`src/rtl/q_sys_pio_pkg.sv`:
```
// Shared definitions for the Qsys error-flag input PIO.
//   - Register addresses on the s1 slave (2-bit word address).
//   - Edge-capture mode encodings for the EDGE_MODE parameter.
package q_sys_pio_pkg;

  localparam logic [1:0] ADDR_DATA    = 2'd0;
  localparam logic [1:0] ADDR_MASK    = 2'd1;
  localparam logic [1:0] ADDR_CAPTURE = 2'd2;
  localparam logic [1:0] ADDR_COUNT   = 2'd3;

  localparam int EDGE_RISE = 0;
  localparam int EDGE_FALL = 1;
  localparam int EDGE_ANY  = 2;

endpackage

```
`src/rtl/q_sys_pio_sync_edge.sv`:
```
// Synchroniser, previous-sample register, arming counter and edge detector
// for the error-flag input port.
// Ports:
//   clk, reset    rising-edge clock, synchronous active-high reset
//   in_port       asynchronous flag inputs
//   s             synchronised flags (output of the last sync flop)
//   e             one-cycle edge vector, forced to 0 until armed
module q_sys_pio_sync_edge
  import q_sys_pio_pkg::*;
#(
  parameter int WIDTH       = 20,
  parameter int SYNC_STAGES = 2,
  parameter int EDGE_MODE   = EDGE_RISE
) (
  input  logic             clk,
  input  logic             reset,
  input  logic [WIDTH-1:0] in_port,
  output logic [WIDTH-1:0] s,
  output logic [WIDTH-1:0] e
);

  // The chain, prev and arming all come out of reset at zero; armed rises
  // SYNC_STAGES+1 edges after reset so the one cycle where s has caught up
  // with a static input but prev has not is masked out.
  localparam int ARM_CYCLES = SYNC_STAGES + 1;

  logic [WIDTH-1:0] sync_q [SYNC_STAGES];
  logic [WIDTH-1:0] prev_q;
  logic [2:0]       warm_cnt;
  logic             armed_q;
  logic [WIDTH-1:0] edge_raw;

  always_ff @(posedge clk) begin
    if (reset) begin
      for (int i = 0; i < SYNC_STAGES; i++) sync_q[i] <= '0;
      prev_q   <= '0;
      warm_cnt <= '0;
      armed_q  <= 1'b0;
    end else begin
      sync_q[0] <= in_port;
      for (int i = 1; i < SYNC_STAGES; i++) sync_q[i] <= sync_q[i-1];
      prev_q <= s;
      if (!armed_q) begin
        warm_cnt <= warm_cnt + 3'd1;
        if (warm_cnt == 3'(ARM_CYCLES - 1)) armed_q <= 1'b1;
      end
    end
  end

  assign s = sync_q[SYNC_STAGES-1];

  always_comb begin
    edge_raw = '0;
    case (EDGE_MODE)
      EDGE_RISE: edge_raw = s & ~prev_q;
      EDGE_FALL: edge_raw = ~s & prev_q;
      default:   edge_raw = s ^ prev_q;
    endcase
  end

  assign e = armed_q ? edge_raw : '0;

endmodule

```
`src/rtl/q_sys_in_port_err_capture.sv`:
```
// Avalon-MM input PIO (slave s1) for arithmetic-datapath error flags:
// synchronised DATA, per-bit edge CAPTURE with write-1-to-clear, interrupt
// MASK with a level irq, and a saturating event COUNT.
// Ports:
//   clk, reset            rising-edge clock, synchronous active-high reset
//   address               register select (DATA/MASK/CAPTURE/COUNT)
//   chipselect, write_n   a write happens in any cycle with chipselect=1 and
//                         write_n=0; there is no wait state
//   writedata             write data, bits at or above WIDTH ignored
//   in_port               asynchronous error-flag inputs
//   readdata              registered mux of the register at 'address'; the
//                         value for an address presented in cycle N appears
//                         in cycle N+1. Reads have no side effects.
//   irq                   level interrupt, |(capture & mask), registered
module q_sys_in_port_err_capture
  import q_sys_pio_pkg::*;
#(
  parameter int WIDTH       = 20,
  parameter int SYNC_STAGES = 2,
  parameter int EDGE_MODE   = EDGE_RISE,
  parameter int CNT_WIDTH   = 16
) (
  input  logic             clk,
  input  logic             reset,
  input  logic [1:0]       address,
  input  logic             chipselect,
  input  logic             write_n,
  input  logic [31:0]      writedata,
  input  logic [WIDTH-1:0] in_port,
  output logic [31:0]      readdata,
  output logic             irq
);

  logic [WIDTH-1:0]     s;
  logic [WIDTH-1:0]     e;
  logic [WIDTH-1:0]     mask_q, mask_next;
  logic [WIDTH-1:0]     capture_q, capture_next;
  logic [WIDTH-1:0]     clr;
  logic [CNT_WIDTH-1:0] cnt_q, cnt_next;
  logic [31:0]          rd_mux;
  logic                 wr_en;
  logic                 any_e;
  logic                 unused_wdata;

  q_sys_pio_sync_edge #(
    .WIDTH       (WIDTH),
    .SYNC_STAGES (SYNC_STAGES),
    .EDGE_MODE   (EDGE_MODE)
  ) u_sync_edge (
    .clk     (clk),
    .reset   (reset),
    .in_port (in_port),
    .s       (s),
    .e       (e)
  );

  assign wr_en        = chipselect & ~write_n;
  assign any_e        = |e;
  assign unused_wdata = ^writedata;

  always_comb begin
    clr       = '0;
    mask_next = mask_q;
    cnt_next  = cnt_q;
    if (wr_en && address == ADDR_CAPTURE) clr = writedata[WIDTH-1:0];
    if (wr_en && address == ADDR_MASK) mask_next = writedata[WIDTH-1:0];
    // Clear is applied before OR-ing in new edges, so a same-cycle set wins.
    capture_next = (capture_q & ~clr) | e;
    if (wr_en && address == ADDR_COUNT) begin
      // A clear racing an event keeps that event.
      cnt_next = any_e ? CNT_WIDTH'(1) : '0;
    end else if (any_e && cnt_q != '1) begin
      cnt_next = cnt_q + CNT_WIDTH'(1);
    end
  end

  always_comb begin
    rd_mux = '0;
    case (address)
      ADDR_DATA:    rd_mux[WIDTH-1:0]     = s;
      ADDR_MASK:    rd_mux[WIDTH-1:0]     = mask_q;
      ADDR_CAPTURE: rd_mux[WIDTH-1:0]     = capture_q;
      default:      rd_mux[CNT_WIDTH-1:0] = cnt_q;
    endcase
  end

  always_ff @(posedge clk) begin
    if (reset) begin
      mask_q    <= '0;
      capture_q <= '0;
      cnt_q     <= '0;
      readdata  <= '0;
      irq       <= 1'b0;
    end else begin
      mask_q    <= mask_next;
      capture_q <= capture_next;
      cnt_q     <= cnt_next;
      readdata  <= rd_mux;
      // Built from next-state values so clears and mask writes drop irq
      // on the same edge that updates the registers.
      irq       <= |(capture_next & mask_next);
    end
  end

endmodule

```
`config.mk`:
```
export PLATFORM = ihp-sg13g2
export DESIGN_NAME = q_sys_in_port_err_capture
export DESIGN_NICKNAME = d
export VERILOG_FILES = /design/src/rtl/q_sys_pio_pkg.sv /design/src/rtl/q_sys_pio_sync_edge.sv /design/src/rtl/q_sys_in_port_err_capture.sv
export SDC_FILE = /design/constraint.sdc
export NUM_CORES = 1
export LEC_CHECK = 0
export ABC_AREA = 1
export BUFFER_PORTS_ARGS = -buffer_cell sg13g2_buf_2
export CAP_MARGIN = 5
export CORE_UTILIZATION = 61
export DETAILED_ROUTE_END_ITERATION = 6
export PLACE_DENSITY = 0.85
export SYNTH_ARGS = -nofsm -noshare
export SYNTH_HDL_FRONTEND = slang
export SYNTH_SLANG_ARGS = --single-unit
```
`constraint.sdc`:
```
create_clock -name clk -period 2.8 [get_ports clk]
set_input_delay 0 -clock clk [delete_from_list [all_inputs] [get_ports clk]]
set_output_delay 0 -clock clk [all_outputs]
set_load 0.05 [all_outputs]
```
`ihp-sg13g2_excerpts/config.mk`:
```
# Some lines of ihp-sg13g2/config.mk
# The design's config.mk overrides what is set with ?=.
export DONT_USE_CELLS += \
sg13g2_lgcp_1 \
sg13g2_sighold \
sg13g2_slgcp_1 \
sg13g2_dfrbp_2
export IO_PLACER_V ?= Metal2
export IO_PLACER_H ?= Metal3
export CORE_MARGIN ?= 17.5
export PLACE_DENSITY ?= 0.65
export MIN_ROUTING_LAYER    ?= Metal2
export MAX_ROUTING_LAYER    ?= Metal5
```
`ihp-sg13g2_excerpts/tech.lef`:
```
# Some lines of ihp-sg13g2/lef/sg13g2_tech.lef
LAYER Metal2
  TYPE ROUTING ;
  DIRECTION VERTICAL ;
  PITCH 0.48 ;
  WIDTH 0.20 ;
END Metal2
LAYER Metal3
  TYPE ROUTING ;
  DIRECTION HORIZONTAL ;
  PITCH 0.42 ;
  WIDTH 0.20 ;
END Metal3
LAYER Metal4
  TYPE ROUTING ;
  DIRECTION VERTICAL ;
  PITCH 0.48 ;
  WIDTH 0.20 ;
END Metal4
LAYER Metal5
  TYPE ROUTING ;
  DIRECTION HORIZONTAL ;
  PITCH 0.42 ;
  WIDTH 0.20 ;
END Metal5
# Some lines of ihp-sg13g2/lef/sg13g2_stdcell.lef
SITE CoreSite
  CLASS CORE ;
  SIZE 0.48 BY 3.78 ;
END CoreSite
```
`ihp-sg13g2_excerpts/setRC.tcl`:
```
# Some lines of ihp-sg13g2/setRC.tcl
# kohm/um and pF/um, for estimates until the routed wires are extracted.
set_layer_rc -layer Metal2 -resistance 2.53519E-03 -capacitance 1.69121E-04
set_layer_rc -layer Metal3 -resistance 1.54329E-03 -capacitance 1.82832E-04
set_layer_rc -layer Metal4 -resistance 6.31424E-04 -capacitance 1.66454E-04
set_layer_rc -layer Metal5 -resistance 6.84051E-04 -capacitance 8.57431E-05
set_wire_rc -signal -resistance 2.07259E-03 -capacitance 1.73072E-04
set_wire_rc -clock -resistance 2.48603E-03 -capacitance 1.44812E-04
```
`ihp-sg13g2_excerpts/cells.lib`:
```
/* Excerpt of the cell library that the flow read, with its values unchanged. Cells: for some kinds
   of gate, the type with the most total area after synthesis (run 1). Some cells of the worst setup
   path after layout (run 1) are included. Delay tables are given for some arcs of that path, cut to
   the rows and columns near its slews and loads. Everything else is left out. */
/* ihp-sg13g2/lib/sg13g2_stdcell_typ_1p20V_25C.lib */
library (sg13g2_stdcell_typ_1p20V_25C) {
  delay_model : table_lookup;
  capacitive_load_unit (1,pf);
  leakage_power_unit : "1pW";
  time_unit : "1ns";
  voltage_unit : "1V";
  nom_temperature : 25;
  nom_voltage : 1.2;
  operating_conditions (sg13g2_stdcell_typ_1p20V_25C) {
    process : 1;
    temperature : 25;
    voltage : 1.2;
  }
  lu_table_template (TIMING_DELAY_7x7ds1) {
    variable_1 : input_net_transition;
    variable_2 : total_output_net_capacitance;
  }
  cell (sg13g2_a21oi_1) {
    area : 9.072;
    cell_leakage_power : 114.477;
    pin (Y) {
      direction : "output";
      function : "!((A1*A2)+B1)";
    }
    pin (A1) {
      direction : "input";
      capacitance : 0.00301392;
      rise_capacitance : 0.00298592;
      fall_capacitance : 0.00304192;
    }
    pin (A2) {
      direction : "input";
      capacitance : 0.00304949;
      rise_capacitance : 0.00309582;
      fall_capacitance : 0.00300316;
    }
    pin (B1) {
      direction : "input";
      capacitance : 0.00287829;
      rise_capacitance : 0.0029488;
      fall_capacitance : 0.00280779;
    }
  }
  cell (sg13g2_buf_1) {
    area : 7.2576;
    pin (X) {
      direction : "output";
      function : "A";
      timing () {
        related_pin : "A";
        timing_sense : positive_unate;
        timing_type : combinational;
        cell_rise (TIMING_DELAY_7x7ds1) {
          index_1 ("0.0966, 0.174, 0.3294");
          index_2 ("0.0234, 0.039");
          values ( \
            "0.149228, 0.192875", \
            "0.170779, 0.214343", \
            "0.202704, 0.246186" \
          );
        }
      }
    }
    pin (A) {
      direction : "input";
      capacitance : 0.00226339;
      rise_capacitance : 0.00229273;
      fall_capacitance : 0.00223405;
    }
  }
  cell (sg13g2_dfrbpq_1) {
    area : 48.9888;
    cell_leakage_power : 510.516;
    pin (Q) {
      direction : "output";
      function : "IQ";
    }
    pin (CLK) {
      direction : "input";
      capacitance : 0.00276968;
      rise_capacitance : 0.00296935;
      fall_capacitance : 0.00253673;
    }
    pin (D) {
      direction : "input";
      capacitance : 0.00141962;
      rise_capacitance : 0.00140953;
      fall_capacitance : 0.00142972;
    }
    pin (RESET_B) {
      direction : "input";
      capacitance : 0.00508666;
      rise_capacitance : 0.00509659;
      fall_capacitance : 0.00507838;
    }
    ff (IQ,IQN) {
      clear : "RESET_B'";
      clocked_on : "CLK";
      next_state : "D";
    }
  }
  cell (sg13g2_inv_1) {
    area : 5.4432;
    cell_leakage_power : 63.0032;
    pin (Y) {
      direction : "output";
      function : "!(A)";
    }
    pin (A) {
      direction : "input";
      capacitance : 0.00286745;
      rise_capacitance : 0.0029192;
      fall_capacitance : 0.00281571;
    }
  }
  cell (sg13g2_inv_4) {
    area : 10.8864;
    pin (Y) {
      direction : "output";
      function : "!(A)";
      timing () {
        related_pin : "A";
        timing_sense : negative_unate;
        timing_type : combinational;
        cell_fall (TIMING_DELAY_7x7ds1) {
          index_1 ("0.0966, 0.174, 0.3294");
          index_2 ("0.001, 0.0936, 0.156");
          values ( \
            "0.0319803, 0.117677, 0.155566", \
            "0.0399339, 0.151627, 0.196367", \
            "0.0498548, 0.202455, 0.260076" \
          );
        }
      }
    }
    pin (A) {
      direction : "input";
      capacitance : 0.0112211;
      rise_capacitance : 0.0114223;
      fall_capacitance : 0.0110198;
    }
  }
  cell (sg13g2_nand2_1) {
    area : 7.2576;
    pin (Y) {
      direction : "output";
      function : "!(A*B)";
      timing () {
        related_pin : "A";
        timing_sense : negative_unate;
        timing_type : combinational;
        cell_fall (TIMING_DELAY_7x7ds1) {
          index_1 ("0.0186, 0.0966");
          index_2 ("0.001, 0.0234");
          values ( \
            "0.0301493, 0.124142", \
            "0.0529312, 0.165599" \
          );
        }
      }
    }
    pin (A) {
      direction : "input";
      capacitance : 0.00288593;
      rise_capacitance : 0.00292764;
      fall_capacitance : 0.00284422;
    }
    pin (B) {
      direction : "input";
      capacitance : 0.00297812;
      rise_capacitance : 0.00309603;
      fall_capacitance : 0.0028602;
    }
  }
  cell (sg13g2_nor2b_1) {
    area : 9.072;
    cell_leakage_power : 130.258;
    pin (Y) {
      direction : "output";
      function : "!(A+!B_N)";
    }
    pin (A) {
      direction : "input";
      capacitance : 0.00292348;
      rise_capacitance : 0.00299738;
      fall_capacitance : 0.00284958;
    }
    pin (B_N) {
      direction : "input";
      capacitance : 0.00226593;
      rise_capacitance : 0.00229613;
      fall_capacitance : 0.00223574;
    }
  }
  cell (sg13g2_nor3_2) {
    area : 16.3296;
    pin (Y) {
      direction : "output";
      function : "!(A+B+C)";
      timing () {
        related_pin : "C";
        timing_sense : negative_unate;
        timing_type : combinational;
        cell_rise (TIMING_DELAY_7x7ds1) {
          index_1 ("0.0186, 0.0966, 0.174, 0.3294, 0.6408");
          index_2 ("0.001, 0.0468");
          values ( \
            "0.0462979, 0.253526", \
            "0.0695274, 0.282839", \
            "0.0837911, 0.313448", \
            "0.103388, 0.372808", \
            "0.131708, 0.469908" \
          );
        }
      }
    }
    pin (A) {
      direction : "input";
      capacitance : 0.00575969;
      rise_capacitance : 0.00569391;
      fall_capacitance : 0.00582547;
    }
    pin (B) {
      direction : "input";
      capacitance : 0.0057518;
      rise_capacitance : 0.00575015;
      fall_capacitance : 0.00575344;
    }
    pin (C) {
      direction : "input";
      capacitance : 0.00557185;
      rise_capacitance : 0.00574315;
      fall_capacitance : 0.00540054;
    }
  }
}
```
## After elaboration in Yosys (flattened, before gate mapping)

Memory sizes are Yosys's and may differ from the RTL's.
Index checks and enable logic that the tools add are counted.
W data, S select, Z words.

- Memories: 1
- RAM bits: 40
- Logic and storage cells: 50
- Output and inout port bits: 33
- Register bits after elaboration: 113
- Bits of input ports: 58

Memories:

| name | depth | bits a word | read ports | clocked after memory_dff | wr ports | RTL line | text |
|---|---|---|---|---|---|---|---|
| u_sync_edge.sync_q | 2 | 20 | 2 | 0 | 2 | q_sys_pio_sync_edge.sv:27 | `logic [WIDTH-1:0] sync_q [SYNC_STAGES];` |

- Equal/unequal tests: 5
- Reduce and logical (&&, ||, !) cells: 8
- Bitwise logic cells: 10
- Multiplexer cells: 15
- $add $sub $neg: 2

Operator list:

| operator | count |
|---|---|
| $mux W20 | 5 |
| $and A20 B20 Y20 | 3 |
| $pmux W16 S3 | 1 |
| $not A20 Y20 | 2 |
| $reduce_or A20 Y1 | 2 |
| $mux W16 | 2 |
| $or A20 B20 Y20 | 1 |
| $add A16 B1 Y16 const B | 1 |
| $ne A16 B16 Y1 const B | 1 |
| $pmux W4 S3 | 1 |
| $mux W1 | 6 |
| $eq A2 B2 Y1 const B | 2 |
| $logic_and A1 B1 Y1 | 4 |
| $add A3 B1 Y3 const B | 1 |
| $eq A3 B2 Y1 const B | 1 |
| $eq A2 B1 Y1 const B | 1 |
| $logic_not A2 Y1 | 1 |
| $or A1 B1 Y1 | 2 |
| $reduce_bool A2 Y1 | 1 |
| $and A1 B1 Y1 | 1 |
| $not A1 Y1 | 1 |

## Logic depth before layout (Yosys ltp)

Gate-level depths: netlist (run 1).

- Depth in word-level cells: 9
- Depth in mapped cells: 12
- Mapped depth without buffers: 12

## Cells and area by module

A second synthesis (run 1) with hierarchy kept.

- Cells, all modules: 667
- Area, all modules: 11316.9 µm²

By module, submodules not included:

| module | instances | seq. area each (µm²) | area an instance (µm²) | cells an instance |
|---|---|---|---|---|
| q_sys_in_port_err_capture | 1 | 3772.1 | 6940.6 | 456 |
| q_sys_pio_sync_edge | 1 | 3135.3 | 4376.3 | 211 |

## Worst setup path before layout (run 1)

OpenSTA, ideal clock, no wires.

- Path type: reg-to-reg
- From: reg cnt_q[0]
- To: reg cnt_q[4]
- Arrival: 1.496 ns
- Period minus slack after synthesis: 1.623 ns
- Slack: 1.177 ns
- Library setup time: 0.126 ns
- Required time: 2.674 ns
- Path buffers: 1
- Stages on the path, launching flop included: 12
- Cells stage by stage: dfrbpq_1 nand2_2 nor3_2 nand4_1 nor3_2 nand4_1 nor3_2 nand3_1 nand2_2 buf_8 nand3_1 a21oi_1

- Longest elaborated chain between the ends: 3

Ends and longest elaborated chain:

| element | RTL line | text |
|---|---|---|
| start: declaration | q_sys_in_port_err_capture.sv:39 | `logic [CNT_WIDTH-1:0] cnt_q, cnt_next;` |
| start signal: assignment | q_sys_in_port_err_capture.sv:97 | `cnt_q <= cnt_next;` |
| $add A16 B1 Y16 or $ne A16 B16 Y1 (tied branches) | q_sys_in_port_err_capture.sv:73, q_sys_in_port_err_capture.sv:72 |  |
| $mux W16 or $logic_and A1 B1 Y1 (tied branches) | q_sys_in_port_err_capture.sv:72 | `end else if (any_e && cnt_q != '1) begin` |
| $mux W16 or $reduce_bool A2 Y1 (tied branches) | - |  |

Several ways; a longest one is shown, not always the timed one. The select of a mux whose other input is x is not followed.
A chain may end at the register's enable or synchronous reset.

## Worst setup path after layout (run 1)

- From: reg cnt_q[0]
- To: reg cnt_q[6]

The elaborated chain is that of the path after synthesis.

## The excerpt's cells in the synthesized netlist (run 1)

Cells by type:

| cell type | count | total area (µm²) |
|---|---|---|
| dfrbpq_1 | 141 | 6907.4 |
| a21oi_1 | 82 | 743.9 |
| nor2b_1 | 61 | 553.4 |
| inv_1 | 64 | 348.4 |
| buf_1 | 42 | 304.8 |
| nand2_1 | 20 | 145.2 |
| nor3_2 | 3 | 49.0 |
| inv_4 | 1 | 10.9 |
| other types (19) | 211 | 1960.1 |
| total | 625 | 11023.0 |

## Worst setup path after layout (run 1), arc by arc

With extracted wires. A load is pins plus wire; the timer also models wire resistance, so a delay can differ from the table's value at that load.

- Path type: reg-to-reg
- Clock arrival at the launching flip-flop: 0.4293 ns

Arc by arc:

| cell type | arc | edges | input wire delay (ns) | slew at the input (ns) | fanout | output load (pF) | cell delay (ns) |
|---|---|---|---|---|---|---|---|
| dfrbpq_1 | CLK->Q | rise->rise | 0.0000 | 0.0351 | 5 | 0.0331 | 0.2561 |
| nand2_2 | A->Y | rise->fall | 0.0010 | 0.1398 | 3 | 0.0156 | 0.0980 |
| nor3_2 | C->Y | fall->rise | 0.0002 | 0.0746 | 4 | 0.0202 | 0.1516 |
| nand4_1 | A->Y | rise->fall | 0.0002 | 0.1603 | 3 | 0.0150 | 0.2223 |
| nor3_2 | C->Y | fall->rise | 0.0002 | 0.2054 | 3 | 0.0125 | 0.1472 |
| nand4_1 | A->Y | rise->fall | 0.0001 | 0.1332 | 4 | 0.0227 | 0.2788 |
| nor3_2 | C->Y | fall->rise | 0.0004 | 0.2790 | 4 | 0.0164 | 0.1831 |
| nand3_1 | A->Y | rise->fall | 0.0001 | 0.1647 | 2 | 0.0108 | 0.1557 |
| nand2_2 | A->Y | fall->rise | 0.0001 | 0.1284 | 4 | 0.0213 | 0.0870 |
| buf_1 | A->X | rise->rise | 0.0002 | 0.1094 | 6 | 0.0359 | 0.1871 |
| inv_4 | A->Y | rise->fall | 0.0011 | 0.1519 | 4 | 0.0161 | 0.0546 |
| buf_1 | A->X | fall->fall | 0.0001 | 0.0380 | 6 | 0.0314 | 0.1338 |
| nand2b_2 | B->Y | fall->rise | 0.0007 | 0.1029 | 2 | 0.0081 | 0.0538 |
| nand2_1 | A->Y | rise->fall | 0.0000 | 0.0415 | 1 | 0.0042 | 0.0511 |
| nor2_1 | A->Y | fall->rise | 0.0000 | 0.0523 | 1 | 0.0024 | 0.0603 |

- Arrival: 2.5542 ns
- Required time: 3.1044 ns
- Slack: 0.5501 ns

==> impl_metrics.yaml, run 1 <==
status:
  status: "finished with violations"
  violations: "fanout limit"
global_route:
  grt_usage_pct: 10.8
  grt_pass1_vias: 5320
  grt_max_degree: 17
  antenna_found_initial: 0
  grt_pass1_wl_mm: 35.1
  grt-ovfl-total: 0
synth:
  synth_top_area_share_pct: 62.7
  synth.avg_cell_area_um2: 17.6
  synth-seq-cells: 141
  yosys.area.top_type: "dfrbpq_1"
  synthDistinctLibCells: 27
  synthTopCellsByArea: "dfrbpq_1 (63%), a21oi_1 (6.7%), nor2b_1 (5.0%), nor2_1 (4.6%), a22oi_1 (3.2%)"
  synth_warnings: 1
  synthTopCellsByCount: "dfrbpq_1 (141), a21oi_1 (82), nor2_1 (70), inv_1 (64), nor2b_1 (61)"
  yosysMostFrequentCell: "dfrbpq_1"
  syn_inst: 625
  synth_area_um2: 11000
  synth_ff_type: "dfrbpq_1"
  seq_area_frac_synth_pct: 62.7
floorplan:
  tap_cells: 0
  dieArea_um2: 28700
  core-area_um2: 17700
  num_rows: 35
  start_util_pct: 62.2
  ios: 91
  chipWidth_um: 169
  die_h_um: 169
timing:
  finalSetupViolCount: 0
  slew_violations: 0
  final.setup.worst_slack_ns: 0.550
  skew_ns: 0.0138
  drv_fanout: 1
  slew_headroom_pct: 84.2
  finalHoldViolations: 0
  max_freq_mhz: 444
  period_needed_ns: 2.25
  finalCritPeriodShare_pct: 80.4
  rsz0062_at_grt: "no"
  worst_slew_pin_slew_ns: 0.396
  final.setup.tns_ns: 0
detailed_routing:
  num_vias: 5277
  ant_nets: 0
  drt-initial-drc-count: 387
  drt-total-wl_mm: 22.3
  drc: 0
  drt_pass1_iterations: 5
  vias_per_cell: 5.55
  wl_per_cell_um: 23.5
critical_path:
  reg2reg_to: "cnt_q[6]"
  cp-end-kind: "flip-flop"
  rr_startpoint: "cnt_q[0]"
  cp.arrival_ns: 2.55
  cp-start-kind: "flip-flop"
  r2r_slack_ns: 0.55
  path_class: "reg -> reg"
  cp.required_ns: 3.10
  worstPathMaxFanout: 6
  ff2ff_path_depth: 14
place:
  place_ws_ns: 0.614
  dp_hpwl_mm: 15.7
  gp_congestion: 0.531
  place_area_um2: 12700
  io_buffer_count: 66
clock_network:
  worstSkewPairLatency_ns: 0.44
  htreeDepth: 5
  numCtsBuffers: 49
  clk_path_buf_depth: 3
  clk_pin_slew_worst_paths_ns: 0.04
  tritoncts: "built"
  cts_root_buffer: "buf_4"
  cts_sinks: 141
power_and_ir_drop:
  p_seq_share_pct: 62.0
  p_sw_share_pct: 17.2
  clkPwrFrac_pct: 32.0
  p_leak_uw: 0.312
  internal_power_uw: 3760
  netSwitchingPower_uw: 781
  power.density_nw_per_um2: 316
  comb_power_share_pct: 6.0
  peakVddDrop_mv: 4.41
  power_uw: 4540
final_layout:
  areaGrowthSynthToFinish_pct: 30.4
  layout.nets: 997
  diodes: 0
  fillers: 639
  drive_gt1_share_pct: 13.1
  design_area_um2: 14400
min_path:
  hold_end: "cnt_q[4]"
  hp-class: "in -> reg"
  min_from: "chipselect"
  holdPathStages: 5
run:
  max_cap_violations: 0
## metal layers
| layer | routed length, um | global-route usage, % | up-vias |
|---|---|---|---|
| Metal1 | - | - | 2672 |
| Metal3 | 9020 | 15.6 | 250 |
| Metal2 | 11800 | 28.6 | 2351 |
| Metal4 | 1450 | 0.669 | 4 |
| Metal5 | 7 | 0 | - |
## critical path: stages (launching register included)
cell and delay [ns]:
dfrbpq_1 0.26, nand2_2 0.10, nor3_2 0.15, nand4_1 0.22, nor3_2 0.15, nand4_1 0.28, nor3_2 0.18, nand3_1 0.16
nand2_2 0.09, buf_1 0.19, inv_4 0.05, buf_1 0.13, nand2b_2 0.05, nand2_1 0.05, nor2_1 0.06
## cell type report
type                    count  area (um2)  share of cell area [%]
flip-flops and latches    141        6910                    48.1
multi-input cells         374        3410                    23.8
repair buffers            155        1650                    11.5
tie cells                 153        1110                    7.73
clock buffers              49         856                    5.96
inverters                  65         359                    2.50
clock inverters            13        70.8                   0.492
## metrics by stage
stage,util (%),hold WS [ns],cells
6_report,81.1,0.0460,950
5_1_grt,81.1,0.0349,950
3_5_place_dp,71.7,0.154,843
2_1_floorplan,-,0.0865,776
4_1_cts,81.1,0.0361,950
3_3_place_gp,71.7,0.153,843
## state kept, by name, indices dropped and copies added, names as in the netlist
register	cells
u_sync_edge.warm_cnt	3
u_sync_edge.armed_q	1
readdata	20
mask_q	20
cnt_q	16
u_sync_edge.sync_q	40
capture_q	20
u_sync_edge.prev_q	20
irq	1
## power by group through the flow
stage | clock network, uW | logic (uW) | registers [uW]
after global routing | 1550 | 299 | 2810
after CTS | 1440 | 262 | 2810
after floorplan | 0 | 157 | 2840
after detailed placement | 0 | 223 | 2840
after global placement | 0 | 215 | 2840
final | 1450 | 273 | 2810
## layout by cell type, fill, tap and decap left out, drive strengths merged
master and count:
nor2b 61, xor2 1, nand2 24, inv 78, tiehi 141, and2 8
a22oi 33, xnor2 1, nor4 8, dlygate4sd3 45, nand3b 8, and3 1
buf 159, a21oi 82, nor3 22, nand2b 8, dfrbpq 141, nand4 6
a221oi 4, tielo 12, nor2 70, nand3 6, o21ai 31
## logic make-up (layout without fill, tap and decap cells)
group	Yosys count	count (layout)	share of synthesized area (%)
and+or+nand+nor	222	222	17.6
buffers and inverters	108	282	6.24
other	2	153	0.132
DFF	141	141	62.7
AOI/OAI and AO/OA	150	150	13.1
xor gates and xnor gates	2	2	0.263
## repair_timing
action | in CTS | in global routing
setup buffers | 0 | 0
hold buffers | 45 | 0
hold endpoints to repair | 83 | 0
gates resized for setup | 0 | 0
endpoints found under the setup margin | 0 | 0
## how the worst max path moves through the flow
stage,depth (start not counted),endpoint,from,slack [ns]
after floorplan,11,cnt_q[4],cnt_q[0],1.18
after global placement,12,cnt_q[7],cnt_q[0],0.76
after detailed placement,12,cnt_q[7],cnt_q[0],0.61
after CTS,12,cnt_q[7],cnt_q[0],0.58
after global routing,12,cnt_q[7],cnt_q[0],0.34
final,14,cnt_q[6],cnt_q[0],0.55
Note: power is estimated with default switching activity, not from simulation.
==> run 2, diff against run 1 <==
Settings changed: CORE_UTILIZATION 61 to 51, PLACE_DENSITY 0.85 to 0.76.
Clock period 2.8 ns to 2 ns, I/O delays scaled along.
==> run 2 against run 1 <==
Net effect: the flow still finishes with violations (fanout limit); largest cell class unchanged; non-clock buffer count increased by 11; sequential power increased by 41%; critical endpoint is now cnt_q[13]; final cell count increased by 1.2%; worst hold slack got worse by 0.014 ns; critical path depth decreased by 2.
==> impl_metrics.yaml, run 2 (same netlist as run 1, synthesis figures left out) <==
status:
  status: "finished with violations"
  violations: "fanout limit"
final_layout:
  layout_common_cells: "dfrbpq_1 (141), tiehi (141), a21oi_1 (82), inv_1 (77), nor2_1 (70)"
  fillers: 944
  layout.nets: 1008
  areaGrowthSynthToFinish_pct: 36.9
  drive_gt1_share_pct: 13.0
  stdcell_count: 961
  diodes: 0
  largest_register_ffs: 40
  top_register: "u_sync_edge.sync_q"
timing:
  drv_fanout: 1
  whs_ns: 0.0317
  max_freq_mhz: 529
  finalSetupViolCount: 0
  finalHoldViolations: 0
  slew_headroom_pct: 89.6
  final.setup.tns_ns: 0
  period_needed_ns: 1.89
  slew_violations: 0
  worst_slew_pin_slew_ns: 0.261
  skew_ns: 0.00628
  finalCritPeriodShare_pct: 94.5
critical_path:
  rr_startpoint: "cnt_q[0]"
  ff2ff_path_depth: 12
  cp-end-kind: "flip-flop"
  cp.required_ns: 2.24
  critPathCapture: "cnt_q[13]"
  cp.arrival_ns: 2.13
  worstPathMaxFanout: 7
  path_cells: "nand2_2 > nor3_2 > nand4_1 > nor3_2 > nand4_1 > nor3_2 > nand3_1 > nand2_2 > buf_1 > nand2_2 > nand2_1 > a21oi_1"
  cpPeakStageDelay_ns: 0.23
  reg2reg_to: "cnt_q[13]"
  path_class: "reg -> reg"
  r2r_slack_ns: 0.11
  crit_path_start: "cnt_q[0]"
  slowest_stage: "dfrbpq_1"
  cp-start-kind: "flip-flop"
clock_network:
  htreeDepth: 5
  cts_resized: 0
  tritoncts: "built"
  worstSkewPairLatency_ns: 0.36
  clk_path_buf_depth: 3
  numCtsBuffers: 49
  clk_pin_slew_worst_paths_ns: 0.03
  cts_sinks: 141
  cts_root_buffer: "buf_8"
run:
  max_cap_violations: 0
global_route:
  grt_pass1_wl_mm: 34.5
  grt_max_degree: 17
  antenna_found_initial: 0
  grt_pass1_vias: 5279
  grt-ovfl-total: 0
  grt_usage_pct: 8.98
floorplan:
  chipWidth_um: 182
  dieArea_um2: 33100
  core-area_um2: 21000
  tap_cells: 0
  die_h_um: 182
  start_util_pct: 52.4
  ios: 91
  num_rows: 38
power_and_ir_drop:
  comb_power_share_pct: 5.0
  p_seq_share_pct: 51.2
  p_leak_uw: 0.478
  peakVddDrop_mv: 7.60
  netSwitchingPower_uw: 1260
  power_uw: 7710
  clkPwrFrac_pct: 43.8
  power.density_nw_per_um2: 511
  p_sw_share_pct: 16.3
  internal_power_uw: 6460
place:
  gp_congestion: 0.505
  dp_hpwl_mm: 15.9
  io_buffer_count: 66
  dp_cells: 851
detailed_routing:
  num_vias: 5179
  wl_per_cell_um: 22.3
  ant_nets: 0
  drc: 0
  drt-initial-drc-count: 353
  drt_pass1_iterations: 4
  vias_per_cell: 5.39
  drt-total-wl_mm: 21.4
min_path:
  hp-class: "in -> reg"
run 2: cell count changes in the layout (fill, tap and decap cells not counted), sizes merged:
cell	before	now
dlygate4sd3	45	44
buf	159	171
run 2: how the worst min path moves through the flow:
stage,start,to,slack (ns),depth (start not counted)
floorplan,address[0],readdata[17],0.09,1
global placement,in_port[13],u_sync_edge.sync_q[0][13],0.15,2
detailed placement,in_port[13],u_sync_edge.sync_q[0][13],0.15,2
CTS,address[1],readdata[18],0.002,5
global route,address[1],readdata[18],0.03,5
finish,address[1],readdata[18],0.03,5
run 2: worst max-delay path, delay by kind of cell (launching register included):
kind	cells	cell delay, ns
compound gates	1	0.07
flops	1	0.23
buf+inv	1	0.15
simple gates	10	1.33
run 2: layout make-up:
type / count / area, um2 / area share [%]
Timing Repair Buffer: 166 / 1730 / 11.4
Sequential cell: 141 / 6910 / 45.8
Clock buffer: 49 / 1500 / 9.97
Inverter: 65 / 359 / 2.38
Tie cell: 153 / 1110 / 7.36
Multi-Input combinational cell: 374 / 3410 / 22.6
Clock inverter: 13 / 70.8 / 0.469
run 2: power groups by stage:
stage / clock network (uW) / logic, uW / registers, uW
after floorplan: 0 / 220 / 3980
after global placement: 0 / 309 / 3980
after detailed placement: 0 / 319 / 3980
after CTS: 3420 / 371 / 3950
after global routing: 3570 / 426 / 3950
final: 3380 / 386 / 3950
run 2: metrics by stage:
step / util, % / cell area (um2) / worst slack (ns)
floorplan: - / 12100 / 0.377
global placement: 60.7 / 12800 / 0.204
detailed placement: 60.7 / 12800 / 0.153
CTS: 71.6 / 15100 / 0.146
global route: 71.8 / 15100 / -0.0379
finish: 71.8 / 15100 / 0.110
run 2: layer usage:
| layer | track usage [%] | vias up | share of wire, % | wire [um] |
|---|---|---|---|---|
| Metal4 | 0.433 | 0 | 5.5 | 1170 |
| Metal1 | - | 2699 | - | - |
| Metal2 | 23.4 | 2293 | 53 | 11300 |
| Metal3 | 13.3 | 187 | 42 | 8920 |
| Metal5 | 0 | - | 0 | 0 |
run 2: timing repair:
item,CTS,global route
hold buffers,44,0
setup buffers,0,4
endpoints found under the hold margin,69,0
endpoints found under the setup margin,0,10
==> run 3, diff against run 2 <==
Settings changed: CORE_MARGIN set to 24.
==> run 3 against run 2 <==
Net effect: the flow still finishes with violations (fanout limit); die area is 15% higher; via count up 1.3%; sequential share of layout area down 0.27 points; critical path type unchanged; global-route usage is 1.0 points lower; first-iteration DRC count increased by 25%; combinational power hardly changed; design area up 0.65%; maximum frequency decreased by 3.8%; flip-flop and latch count stayed put; register-to-register slack got worse by 0.07 ns; routed wire length increased by 6.1%; highest routed layer is now Metal5.
==> impl_metrics.yaml, run 3 (same netlist as run 1, synthesis figures left out) <==
timing:
  final.setup.worst_slack_ns: 0.0349
  period_needed_ns: 1.97
  slew_headroom_pct: 87.4
  finalCritPeriodShare_pct: 98.3
  whs_ns: 0.0367
  max_freq_mhz: 509
  drv_fanout: 1
  worst_slew_pin_slew_ns: 0.315
  slew_violations: 0
  finalSetupViolCount: 0
  skew_ns: 0.00832
  finalHoldViolations: 0
detailed_routing:
  vias_per_cell: 5.41
  num_vias: 5244
  drt_pass1_iterations: 5
  drt-total-wl_mm: 22.7
  ant_nets: 0
  drc: 0
  wl_per_cell_um: 23.4
  drt-initial-drc-count: 443
floorplan:
  dieArea_um2: 38000
  core-area_um2: 21100
  tap_cells: 0
  chipWidth_um: 195
  ios: 91
  start_util_pct: 52.3
  num_rows: 38
  die_h_um: 195
power_and_ir_drop:
  p_seq_share_pct: 51.2
  p_leak_uw: 0.485
  internal_power_uw: 6460
  comb_power_share_pct: 5.0
  power.density_nw_per_um2: 508
  p_sw_share_pct: 16.3
  power_uw: 7720
  netSwitchingPower_uw: 1260
  clkPwrFrac_pct: 43.8
  peakVddDrop_mv: 10.0
place:
  place_ws_ns: 0.118
  gp_congestion: 0.525
  dp_cells: 850
  io_buffer_count: 66
  dp_hpwl_mm: 16.3
final_layout:
  layout_common_cells: "tiehi (141), dfrbpq_1 (139), a21oi_1 (82), inv_1 (77)"
  diodes: 0
  drive_gt1_share_pct: 13.7
  stdcell_count: 970
  areaGrowthSynthToFinish_pct: 37.8
  top_register: "u_sync_edge.sync_q"
  largest_register_ffs: 40
  layout.nets: 1017
  final_common_cell: "tiehi"
clock_network:
  clk_path_buf_depth: 3
  clk_pin_slew_worst_paths_ns: 0.03
  tritoncts: "built"
  worstSkewPairLatency_ns: 0.37
  cts_root_buffer: "buf_8"
  numCtsBuffers: 49
  htreeDepth: 5
  cts_sinks: 141
global_route:
  grt-ovfl-total: 0
  antenna_found_initial: 0
  grt_usage_pct: 7.98
  grt_pass1_wl_mm: 35.2
  grt_max_degree: 17
  grt_pass1_vias: 5247
critical_path:
  cp-start-kind: "flip-flop"
  crit_path_start: "cnt_q[0]"
  ff2ff_path_depth: 19
  rr_startpoint: "cnt_q[0]"
  r2r_slack_ns: 0.03
  path_class: "reg -> reg"
  cp.arrival_ns: 2.20
  worstPathMaxFanout: 5
  cp-end-kind: "flip-flop"
  cp.required_ns: 2.24
min_path:
  hp-class: "in -> reg"
  holdPathStages: 5
  min_from: "address[1]"
run:
  max_cap_violations: 0
status:
  status: "finished with violations"
  violations: "fanout limit"
[run 3: final cells by class]
cell class,count,area [um2]
Timing Repair Buffer,175,1820
Inverter,65,359
Tie cell,153,1110
Sequential cell,141,6910
Clock buffer,49,1500
Clock inverter,13,70.8
Fill cell,902,5910
Multi-Input combinational cell,374,3420
[run 3: repair_timing]
action                     CTS  global route
gates resized for setup      0             5
setup buffers                0            15
hold endpoints to repair    60             0
setup endpoints to repair    0            14
hold buffers                43             0
[run 3: routing by layer]
layer | vias up | track usage [%] | wire length (um)
Metal1 | 2717 | - | -
Metal2 | 2291 | 20.3 | 12000
Metal3 | 228 | 12.1 | 9410
Metal4 | 8 | 0.425 | 1310
Metal5 | - | 0 | 31
[run 3: path summary, 6_finish.rpt]
path,to
max,cnt_q[7]
min,readdata[16]
max reg2reg,cnt_q[7]
min reg2reg,u_sync_edge.sync_q[0][36]
[run 3: stage by stage]
stage	setup TNS, ns	cell area, um2	util (%)
2_1_floorplan	0	12100	-
3_3_place_gp	0	12800	60.6
3_5_place_dp	0	12800	60.6
4_1_cts	0	15100	71.4
5_1_grt	-0.150	15200	72.0
6_report	0	15200	72.0
[run 3: power groups by stage]
stage          Sequential [uW]  Clock, uW  Combinational, uW
2_1_floorplan             3980          0                220
3_3_place_gp              3980          0                312
3_5_place_dp              3980          0                322
4_1_cts                   3950       3410                374
5_1_grt                   3950       3550                429
6_report                  3950       3380                389
[run 3: critical path: stages, from the launching register on]
cell      delay [ns]
dfrbpq_2        0.21
nand2_2         0.09
nor3_2          0.16
nand4_1         0.20
buf_1           0.12
buf_1           0.06
buf_1           0.06
buf_1           0.07
buf_1           0.07
buf_1           0.07
buf_1           0.06
buf_1           0.07
buf_1           0.07
buf_1           0.07
buf_1           0.07
buf_1           0.09
nor2_2          0.08
inv_1           0.04
o21ai_1         0.11
a21oi_1         0.06
